--- config.mk ---
export PLATFORM = ihp-sg13g2
export DESIGN_NAME = rx_comma_aligner
export DESIGN_NICKNAME = d
export VERILOG_FILES = /design/src/rtl/rx_comma_aligner.sv
export SDC_FILE = /design/constraint.sdc
export NUM_CORES = 1
export LEC_CHECK = 0
export BUFFER_PORTS_ARGS = -buffer_cell sg13g2_buf_2
export CAP_MARGIN = 20
export CORE_AREA = 20 20 83 86
export CTS_CLUSTER_DIAMETER = 120
export DETAILED_ROUTE_END_ITERATION = 8
export DIE_AREA = 0 0 103 106
export PLACE_DENSITY = 0.71
export RECOVER_POWER = 100
export SETUP_SLACK_MARGIN = 0.3
export SLEW_MARGIN = 20
export SYNTH_ARGS = -nofsm -noshare
export SYNTH_HDL_FRONTEND = slang
export SYNTH_SLANG_ARGS = --single-unit
--- constraint.sdc ---
create_clock -name Bit_Rate_Clk -period 1.4 [get_ports Bit_Rate_Clk]
set_input_delay 0 -clock Bit_Rate_Clk [delete_from_list [all_inputs] [get_ports Bit_Rate_Clk]]
set_output_delay 0 -clock Bit_Rate_Clk [all_outputs]
set_load 0.03 [all_outputs]
--- src/rtl/rx_comma_aligner.sv ---
// Serial 10b receiver: shifts bits in LSB-first, locks on K28.5 and frames symbols.
// Define RX_ALIGN_LOSS_EN to drop lock after LOSS_COUNT misaligned commas.
module rx_comma_aligner #(
    parameter int DATA_WIDTH = 10,
    parameter int LOSS_COUNT = 3
) (
    input  logic                  Bit_Rate_Clk,
    input  logic                  Rst_n,
    input  logic                  RX_In_P,
    input  logic                  Align_En,
    output logic [DATA_WIDTH-1:0] Data_out,
    output logic                  Data_Valid,
    output logic                  Comma_Det,
    output logic                  Aligned
);

    localparam int CW = $clog2(DATA_WIDTH);
    localparam logic [CW-1:0] LAST = CW'(DATA_WIDTH - 1);
    localparam logic [DATA_WIDTH-1:0] K28_5_N = DATA_WIDTH'(10'h17C);
    localparam logic [DATA_WIDTH-1:0] K28_5_P = DATA_WIDTH'(10'h283);

    typedef enum logic {
        UNALIGNED,
        ALIGNED
    } state_t;

    state_t                state;
    state_t                state_nx;
    logic [DATA_WIDTH-1:0] sr;
    logic [DATA_WIDTH-1:0] next_sr;
    logic [DATA_WIDTH-1:0] dout_nx;
    logic [CW-1:0]         bit_cnt;
    logic [CW-1:0]         cnt_nx;
    logic                  dv_nx;
    logic                  cd_nx;
    logic                  is_comma;

`ifdef RX_ALIGN_LOSS_EN
    localparam int MW = $clog2(LOSS_COUNT + 1);
    logic [MW-1:0] mis;
    logic [MW-1:0] mis_nx;
`else
    localparam int loss_count_unused = LOSS_COUNT;
`endif

    assign next_sr  = {RX_In_P, sr[DATA_WIDTH-1:1]};
    assign is_comma = (next_sr == K28_5_N) || (next_sr == K28_5_P);
    assign Aligned  = (state == ALIGNED);

    always_comb begin
        state_nx = state;
        cnt_nx   = bit_cnt;
        dout_nx  = Data_out;
        dv_nx    = 1'b0;
        cd_nx    = 1'b0;
`ifdef RX_ALIGN_LOSS_EN
        mis_nx   = mis;
`endif
        if (!Align_En) begin
            state_nx = UNALIGNED;
            cnt_nx   = '0;
`ifdef RX_ALIGN_LOSS_EN
            mis_nx   = '0;
`endif
        end else begin
            unique case (state)
                UNALIGNED: begin
                    if (is_comma) begin
                        state_nx = ALIGNED;
                        cnt_nx   = '0;
                        dout_nx  = next_sr;
                        dv_nx    = 1'b1;
                        cd_nx    = 1'b1;
                    end
                end
                ALIGNED: begin
                    if (bit_cnt == LAST) begin
                        cnt_nx  = '0;
                        dout_nx = next_sr;
                        dv_nx   = 1'b1;
                        cd_nx   = is_comma;
`ifdef RX_ALIGN_LOSS_EN
                        if (is_comma) mis_nx = '0;
`endif
                    end else begin
                        cnt_nx = bit_cnt + 1'b1;
`ifdef RX_ALIGN_LOSS_EN
                        // A comma off the symbol grid counts toward loss of lock
                        if (is_comma) begin
                            if (mis == MW'(LOSS_COUNT - 1)) begin
                                state_nx = UNALIGNED;
                                cnt_nx   = '0;
                                mis_nx   = '0;
                            end else begin
                                mis_nx = mis + 1'b1;
                            end
                        end
`endif
                    end
                end
                default: ;
            endcase
        end
    end

    always_ff @(posedge Bit_Rate_Clk or negedge Rst_n) begin
        if (!Rst_n) begin
            state      <= UNALIGNED;
            sr         <= '0;
            bit_cnt    <= '0;
            Data_out   <= '0;
            Data_Valid <= 1'b0;
            Comma_Det  <= 1'b0;
        end else begin
            state      <= state_nx;
            sr         <= next_sr;
            bit_cnt    <= cnt_nx;
            Data_out   <= dout_nx;
            Data_Valid <= dv_nx;
            Comma_Det  <= cd_nx;
        end
    end

`ifdef RX_ALIGN_LOSS_EN
    always_ff @(posedge Bit_Rate_Clk or negedge Rst_n) begin
        if (!Rst_n) mis <= '0;
        else        mis <= mis_nx;
    end
`endif

endmodule

Yosys cells after proc, flatten, opt, wreduce, memory -nomap -nowiden
Cells that the tools add are included.
{ "word_totals": {"regBits": 27, "inputBits": 4} }
{ "classes": {"addsub": 1, "n_eq_ne": 6, "n_mux": 16, "bitwise_logic": 1, "n_reduce_logical": 2} }
{ "ops": {"columns": ["cell", "n"], "rows": [
  ["$mux W10", 2],
  ["$pmux W10 S2", 1],
  ["$mux W4", 3],
  ["$eq A10 B10 Y1 const B", 1],
  ["$eq A10 B9 Y1 const B", 1],
  ["$pmux W4 S2", 1],
  ["$mux W1", 7],
  ["$add A4 B1 Y4 const B", 1],
  ["$eq A4 B4 Y1 const B", 1],
  ["$pmux W1 S2", 2],
  ["$ne A3 B3 Y1 const B", 1],
  ["$reduce_and A3 Y1", 1],
  ["$ne A2 B1 Y1 const B", 1],
  ["$ne A2 B2 Y1 const B", 1],
  ["$logic_or A1 B1 Y1", 1],
  ["$not A1 Y1", 1]
]} }

Longest topological paths before layout
Gate-level depths: netlist (run 1).
{ "depth": {"depth_word": 5, "mapped_depth": 6, "mapped_depth_nobuf": 5} }

Worst setup path after synthesis (run 1)
No wires, ideal clock.
{ "synth_path": {"path_kind": "reg2reg", "from": "register sr[9]", "to": "register Data_out[0]", "setup_time_ns": 0.119, "t_arrival_ns": 0.950, "path_slack_ns": 0.330, "stages_incl_launch_ff": 7, "n_path_buf": 1, "period_less_slack_ns": 1.070, "path_cell_list": "dfrbpq_1 > or4_1 > nor4_2 > or2_1 > a22oi_1 > buf_4 > mux2_1"} }
{ "synth_via": {"elab_chain_len": 4, "elab_cells_between_ends": 5, "cone_classes": "3 x eq/ne; 2 x reduce/logical"} }
{ "synth_lines": {"columns": ["element", "line", "text"], "rows": [
  ["start, declared", "29", "logic [DATA_WIDTH-1:0] sr;"],
  ["start signal, assigned", "116", "sr <= next_sr;"],
  ["$eq A10 B9 Y1 / $eq A10 B10 Y1 (equally long branches)", "47", "assign is_comma = (next_sr == K28_5_N) || (next_sr == K28_5_P);"],
  ["$logic_or A1 B1 Y1 *", "47", null],
  ["$ne A2 B2 Y1 (no line) *", null, null],
  ["$reduce_and A3 Y1 (no line) *", null, null],
  ["end signal, assigned", "118", "Data_out <= dout_nx;"],
  ["end, declared", "11", "output logic [DATA_WIDTH-1:0] Data_out,"]
]} }
Mark *: on every way between the ends. The rest lies on a longest branch, timed or not.
A chain may end at the register's enable or synchronous reset.

Worst setup path in the final report (run 1)
{ "layout_path": {"from": "register sr[2]", "to": "register Data_out[5]"} }
The elaborated chain is that of the path after synthesis.

==> results of run 1 <==
## timing repair
action                                  CTS  global route
hold endpoints to repair                  2             1
gates cloned                              0             0
endpoints found under the setup margin   11            15
resized for setup                         6             1
hold buffers                              2             1
pin swaps                                 4             4
setup buffers                             4             1
## cells in the mapped netlist
cell type / n / area share
and4_1: 2 / 0.016
buf_4: 1 / 0.0079
nand2b_1: 2 / 0.0099
nand2_1: 3 / 0.012
buf_1: 1 / 0.0039
a21oi_1: 6 / 0.030
nor2_1: 6 / 0.024
and3_1: 1 / 0.0069
nand4_1: 3 / 0.018
nor3_1: 1 / 0.0049
or4_1: 1 / 0.0079
dfrbpq_1: 26 / 0.69
o21ai_1: 4 / 0.020
or2_1: 1 / 0.0049
inv_1: 5 / 0.015
nor4_1: 1 / 0.0059
nor4_2: 1 / 0.012
mux2_1: 10 / 0.099
a22oi_1: 2 / 0.012
## final cells by class
| class | instances | area [sq um] |
|---|---|---|
| clock buffer | 5 | 45.36 |
| clock inverter | 2 | 10.89 |
| fill | 207 | 1640 |
| inverter | 5 | 27.22 |
| multi-input combinational | 44 | 528.0 |
| sequential | 26 | 1276 |
| timing repair buffer | 29 | 246.8 |
## logic make-up (layout without fill, tap and decap cells)
| logic type | Yosys count | count (layout) | synth area share |
|---|---|---|---|
| flops | 26 | 26 | 0.6923 |
| simple gates | 22 | 22 | 0.1213 |
| compound gates | 12 | 12 | 0.06111 |
| mux | 10 | 10 | 0.09862 |
| buf+inv | 7 | 41 | 0.02663 |
## power by group through the flow
| stage | Sequential [W] | Combinational [W] | Clock, W |
|---|---|---|---|
| 2_1_floorplan | 0.00104 | 0.00000685 | 0 |
| 3_3_place_gp | 0.00104 | 0.0000351 | 0 |
| 3_5_place_dp | 0.00104 | 0.0000357 | 0 |
| 4_1_cts | 0.00102 | 0.0000407 | 0.000226 |
| 5_1_grt | 0.00102 | 0.0000428 | 0.000250 |
| 6_report | 0.00102 | 0.0000394 | 0.000219 |
## metrics by stage
step	setup slack, ns	total power [W]
after floorplan	0.3302	0.001048
final	0.1957	0.001277
after detailed placement	0.1165	0.001073
after global placement	0.1723	0.001072
after CTS	0.2691	0.001286
after global routing	0.1096	0.001309
## critical path: cells and delay by family (launching register included)
| family | cells | cell delay [ns] |
|---|---|---|
| AO/OA/AOI/OAI | 1 | 0.10 |
| AND/OR/NAND/NOR | 3 | 0.48 |
| buffers and inverters | 1 | 0.14 |
| multiplexers | 1 | 0.14 |
| flip-flops | 1 | 0.23 |
## state kept, by name, summed over array words and instances (netlist names)
signal,cells
Aligned,1
Comma_Det,1
Data_Valid,1
Data_out,10
bit_cnt,4
sr,9
## routing by layer
layer	vias up	wire [microns]
Metal1	361	-
Metal5	-	0
Metal3	18	1305
Metal4	0	78
Metal2	321	1587
## worst max-delay path by stage
stage,from,to,slack [ns],cells after the start
2_1_floorplan,sr[9]$_DFF_PN0_,Data_out[0]$_DFFE_PN0P_,0.33,6
3_3_place_gp,sr[9]$_DFF_PN0_,Data_out[6]$_DFFE_PN0P_,0.17,6
3_5_place_dp,sr[9]$_DFF_PN0_,Data_out[2]$_DFFE_PN0P_,0.12,6
4_1_cts,sr[1]$_DFF_PN0_,Data_out[2]$_DFFE_PN0P_,0.27,6
5_1_grt,sr[9]$_DFF_PN0_,Data_out[5]$_DFFE_PN0P_,0.11,6
6_report,sr[2]$_DFF_PN0_,Data_out[5]$_DFFE_PN0P_,0.20,6
==> reports/summary.txt, run 1 <==
Status: finished, final reports clean
VDD IR max: 3.401 mV
FF-to-FF setup slack: 0.20 ns
Fin crit period: 1.204 ns
Synth cell types: 19
R2R Path End: Data_out[5]$_DFFE_PN0P_
Total core area: 0.003774 sq mm
TritonCTS clock tree: done
# H-tree levels: 2
Antenna diodes: 0
Drt drc: 0
Unrepaired setup endpoints after global routing: yes
Final instance area: 0.002134 sq mm
Via density: 6.306
Die X: 103 microns
Fmax: 0.8304 GHz
Cts bufs inserted: 5
Sw frac: 0.1389
Num tapcells: 0
Global-route Metal4 utilization: 0
Worst reg2reg path depth: 6
Final setup violation count: 0
Hold_ws: 0.09345 ns
Most crowded layer after global routing: Metal2
Proportion of layout cells with a drive suffix above 1: 0.09009
Net count after synthesis: 81
CP Cell Sequence: nand4_1 > nor4_2 > or2_1 > a22oi_1 > buf_1 > mux2_1
Via count: 700
Seq/Total Area, Yosys: 0.6923
CP Launch Type: flop
Wirelength per Cell: 26.77 microns
Die ar.: 0.01092 sq mm
Buffers on Ports: 16
Initial Utilization: 0.4875
Final std cells w/o fill: 111
Kind of critical path: flop to flop
Max-cap viol count: 0
Routability congestion estimate: 0.4804
Die Y: 106 microns
Metal2 Track Usage GR: 0.09793
Number of antenna violations at the first check in global routing: 0
First-pass GRT wire length: 4492 microns
Syn Area/Cell: 23.89 sq um
Area Growth Syn to Fin: 15.98%
Synthesis warning total: 1
IO Pins: 17
Crit path max-delay cell type: dfrbpq_1
CP peak stage delay: 0.23 ns
WL final: 2971 microns
Net switching power: 0.0001773 W
Dpl hpwl: 2159 microns
Grt ovf: 0
Clk buf depth: 2
CP Capture Type: flop
Hold Crit Class: primary input to async pin
First-pass iteration count of the detailed router: 4
Setup Skew: 0.009920 ns
Flop pwr share: 0.797
Setup TNS: 0 ns
Max Fanout on Critical Path: 4
Cell Int Power: 0.001099 W
Dpl cell area: 0.002007 sq mm
Synth Register Bits: 26
Relative slew slack: 0.8784
Power per cell area: 598.3 mW/mm^2
ANT nets after route: 0
Critical path data required time: 1.48 ns
Worst-Margin Slew: 0.3048 ns
Largest net degree at the start of global routing: 9
Arr. time, crit path: 1.28 ns
Final Max Tran Viols: 0
Fin crit share: 0.8602
# clock sinks: 26
Most common cell after layout, fill and taps aside: dfrbpq_1
Nets@finish: 115
Worst-path clk slew: 0.08 ns
Logic pwr share: 0.031
Count of standard-cell rows: 16
Highest-count cells in the layout ignoring fill and taps: dfrbpq_1, buf_1, mux2_1
Global Route Usage Sum: 0.03892
Synth Cell Area: 0.001840 sq mm
LEAKAGE: 111.9 nW
FF-to-FF Start: sr[2]$_DFF_PN0_
Inst Count DP: 96
Final hold violations: 0
Clock root cell: buf_2
Clock network power share: 0.172
Gate Count Post-Synth: 77
Metal3 Resource Use GR: 0.06287
Initial drt markers: 38
Max-fanout violation count: 0
Finished Core Util: 0.5654
Vias in the first global route: 715
Later-pin clock latency in the skew report: 0.20 ns
No activity file was read; power rests on OpenSTA's default activity.
==> run 2: changes to the inputs <==
SETUP_SLACK_MARGIN = 0.1   (was 0.3)
==> run 2 against run 1 <==
Effect of this change:
- hold slack got worse by 0.0014 ns
- sequential cell count unchanged
- global-route usage decreased by 0.077 points
- count of clock-buffer cells in the layout is the same
- critical path depth unchanged
- design area decreased by 2.7%
- via count down 3.4%
- sequential share of layout area is 1.6 points higher
- cell count shrank 4.5%
- first-iteration DRC count shrank 42%
- combinational power is 7.9% lower
- largest cell class unchanged
- highest routed layer unchanged
==> reports/summary.txt, run 2 (synthesis gave the netlist of run 1 again) <==
Power per cell area: 613.2 mW/mm^2 (+2.5%)
Routability congestion estimate: 0.4804 (unchanged)
Clk buf depth: 2 (unchanged)
Die Y: 106 microns (unchanged)
Arr. time, crit path: 1.26 ns (-0.02 ns)
Proportion of layout cells with a drive suffix above 1: 0.07547 (-0.01462)
Drt drc: 0 (unchanged)
Wire length on Metal4: 99 microns (+27%)
Dpl hpwl: 2159 microns (unchanged)
Cell Int Power: 0.001096 W (-0.26%)
Buffers on Ports: 16 (unchanged)
# H-tree levels: 2 (unchanged)
Final instance area: 0.002076 sq mm (-2.7%)
Antenna diodes: 0 (unchanged)
Vias in the first global route: 694 (-2.9%)
ANT nets after route: 0 (unchanged)
Final std cells w/o fill: 106 (-4.5%)
Clock network power share: 0.172 (about the same)
First-pass GRT wire length: 4420 microns (-1.6%)
Final hold violations: 0 (unchanged)
Clock root cell: buf_2
WL final: 2805 microns (-5.6%)
Grt ovf: 0 (unchanged)
Most common cell after layout, fill and taps aside: dfrbpq_1
Max-cap viol count: 0 (unchanged)
Area Growth Syn to Fin: 12.82%
Setup TNS: 0 ns (unchanged)
Highest-count cells in the layout ignoring fill and taps: dfrbpq_1, buf_1, mux2_1
First-pass iteration count of the detailed router: 4 (unchanged)
Fin crit share: 0.8428 (-0.01744)
Fin crit period: 1.180 ns (-0.02442 ns)
Max-fanout violation count: 0 (unchanged)
CP Launch Type: flop
Total core area: 0.003774 sq mm (unchanged)
Count of standard-cell rows: 16 (unchanged)
Top Registers: Data_out (10), sr (9), bit_cnt (4)
Via count: 676 (-3.4%)
Worst-path clk slew: 0.07 ns (about the same)
Initial Utilization: 0.4875 (unchanged)
Dpl cell area: 0.002007 sq mm (unchanged)
Later-pin clock latency in the skew report: 0.20 ns (about the same)
CP Capture Type: flop
Net switching power: 0.0001765 W (-0.48%)
Max Fanout on Critical Path: 4 (unchanged)
Initial drt markers: 22 (-42%)
Final setup violation count: 0 (unchanged)
LEAKAGE: 114.9 nW (+2.6%)
Kind of critical path: flop to flop
Setup Skew: 0.01079 ns (+0.0008714 ns)
Number of antenna violations at the first check in global routing: 0 (unchanged)
CP Cell Sequence: or4_1 > nor4_2 > or2_1 > a22oi_1 > buf_1 > mux2_1
Inst Count DP: 96 (unchanged)
Sw frac: 0.1387 (-0.0002563)
Final Max Tran Viols: 0 (unchanged)
Largest net degree at the start of global routing: 9 (unchanged)
Num tapcells: 0 (unchanged)
Post-CTS sizing: 0 (-6)
# clock sinks: 26 (unchanged)
IO Pins: 17 (unchanged)
Cts bufs inserted: 5 (unchanged)
Worst-Margin Slew: 0.3192 ns (+0.01438 ns)
# fillers: 207 (unchanged)
Crit path max-delay cell type: or4_1
Relative slew slack: 0.8727 (-0.005737)
Metal3 WL: 1288 microns (-1.3%)
Wirelength per Cell: 26.46 microns (-1.1%)
Die X: 103 microns (unchanged)
VDD IR max: 3.635 mV (+6.9%)
Hold Crit Class: primary input to async pin
Fmax: 0.8475 GHz (+2.1%)
Unrepaired setup endpoints after global routing: no
Logic pwr share: 0.029 (-0.002)
Flop pwr share: 0.799 (+0.002)
Total power: 0.001273 W (-0.29%)
Global Route Usage Sum: 0.03815 (-0.0007706)
Max FFs per register: 10 (unchanged)
Wire length on Metal2: 1416 microns (-11%)
Critical path data required time: 1.48 ns (about the same)
Nets@finish: 110 (-4.3%)
Finished Core Util: 0.5500 (-0.01538)
Status: finished, final reports clean
Die ar.: 0.01092 sq mm (unchanged)
TritonCTS clock tree: done
CP peak stage delay: 0.23 ns (about the same)
Top reg by flops: Data_out
Via density: 6.377 (+1.1%)
==> run 2: cell types whose count changed in the layout (fill, tap and decap cells not counted) <==
cell	previous run	this run
dfrbpq_1	25	26
nor4_1	0	1
dlygate4sd3_1	3	2
nor4_2	2	1
buf_1	24	20
dfrbpq_2	1	0
==> run 2: worst max-delay path: cells and delay by family, from the launching register on <==
family                 cells  cell delay [ns]
flip-flops                 1             0.22
buffers and inverters      1             0.13
AO/OA/AOI/OAI              1             0.07
multiplexers               1             0.14
AND/OR/NAND/NOR            3             0.51
==> run 2: routing by layer <==
metal | up-vias | global-route usage | part of all wire
Metal1 | 350 | - | -
Metal2 | 305 | 0.09471 | 0.50
Metal3 | 21 | 0.06254 | 0.46
Metal4 | 0 | 0 | 0.035
Metal5 | - | 0 | 0
==> run 2: cell type report <==
cell class,instances,area (sq um),area share
clock inverters,2,10.89,0.005245
clock buffers,5,45.36,0.02185
inverters,5,27.22,0.01311
multi-input cells,44,517.1,0.2491
flip-flops and latches,26,1274,0.6136
repair buffers,24,201.4,0.09703
==> run 2: worst paths after layout <==
check	from	endpoint	slack, ns	cells after the start
hold / removal	Rst_n	sr[4]$_DFF_PN0_	0.09	1
min in group Bit_Rate_Clk	sr[3]$_DFF_PN0_	sr[2]$_DFF_PN0_	0.23	0
setup / recovery	sr[9]$_DFF_PN0_	Data_out[5]$_DFFE_PN0P_	0.22	6
setup reg to reg	sr[9]$_DFF_PN0_	Data_out[5]$_DFFE_PN0P_	0.22	6
hold reg to reg	sr[3]$_DFF_PN0_	sr[2]$_DFF_PN0_	0.23	0
max in group asynchronous	Rst_n	bit_cnt[2]$_DFFE_PN0P_	1.01	2
==> run 2: timing repair <==
action | in CTS | in global routing
endpoints found under the setup margin | 3 | 0
setup buffers | 1 | 0
hold buffers | 2 | 0
endpoints found under the hold margin | 2 | 0
==> run 2: per-stage QoR <==
stage	setup slack, ns	hold slack [ns]
global route	0.1089	0.08972
global placement	0.1723	0.1130
finish	0.2201	0.09206
floorplan	0.3302	0.03223
CTS	0.2038	0.02323
detailed placement	0.1165	0.1153
==> run 2: power groups by stage <==
stage,logic [W],clock network [W],registers [W]
2_1_floorplan,0.00000685,0,0.00104
3_3_place_gp,0.0000351,0,0.00104
3_5_place_dp,0.0000357,0,0.00104
4_1_cts,0.0000394,0.000226,0.00102
5_1_grt,0.0000397,0.000250,0.00102
6_report,0.0000363,0.000219,0.00102
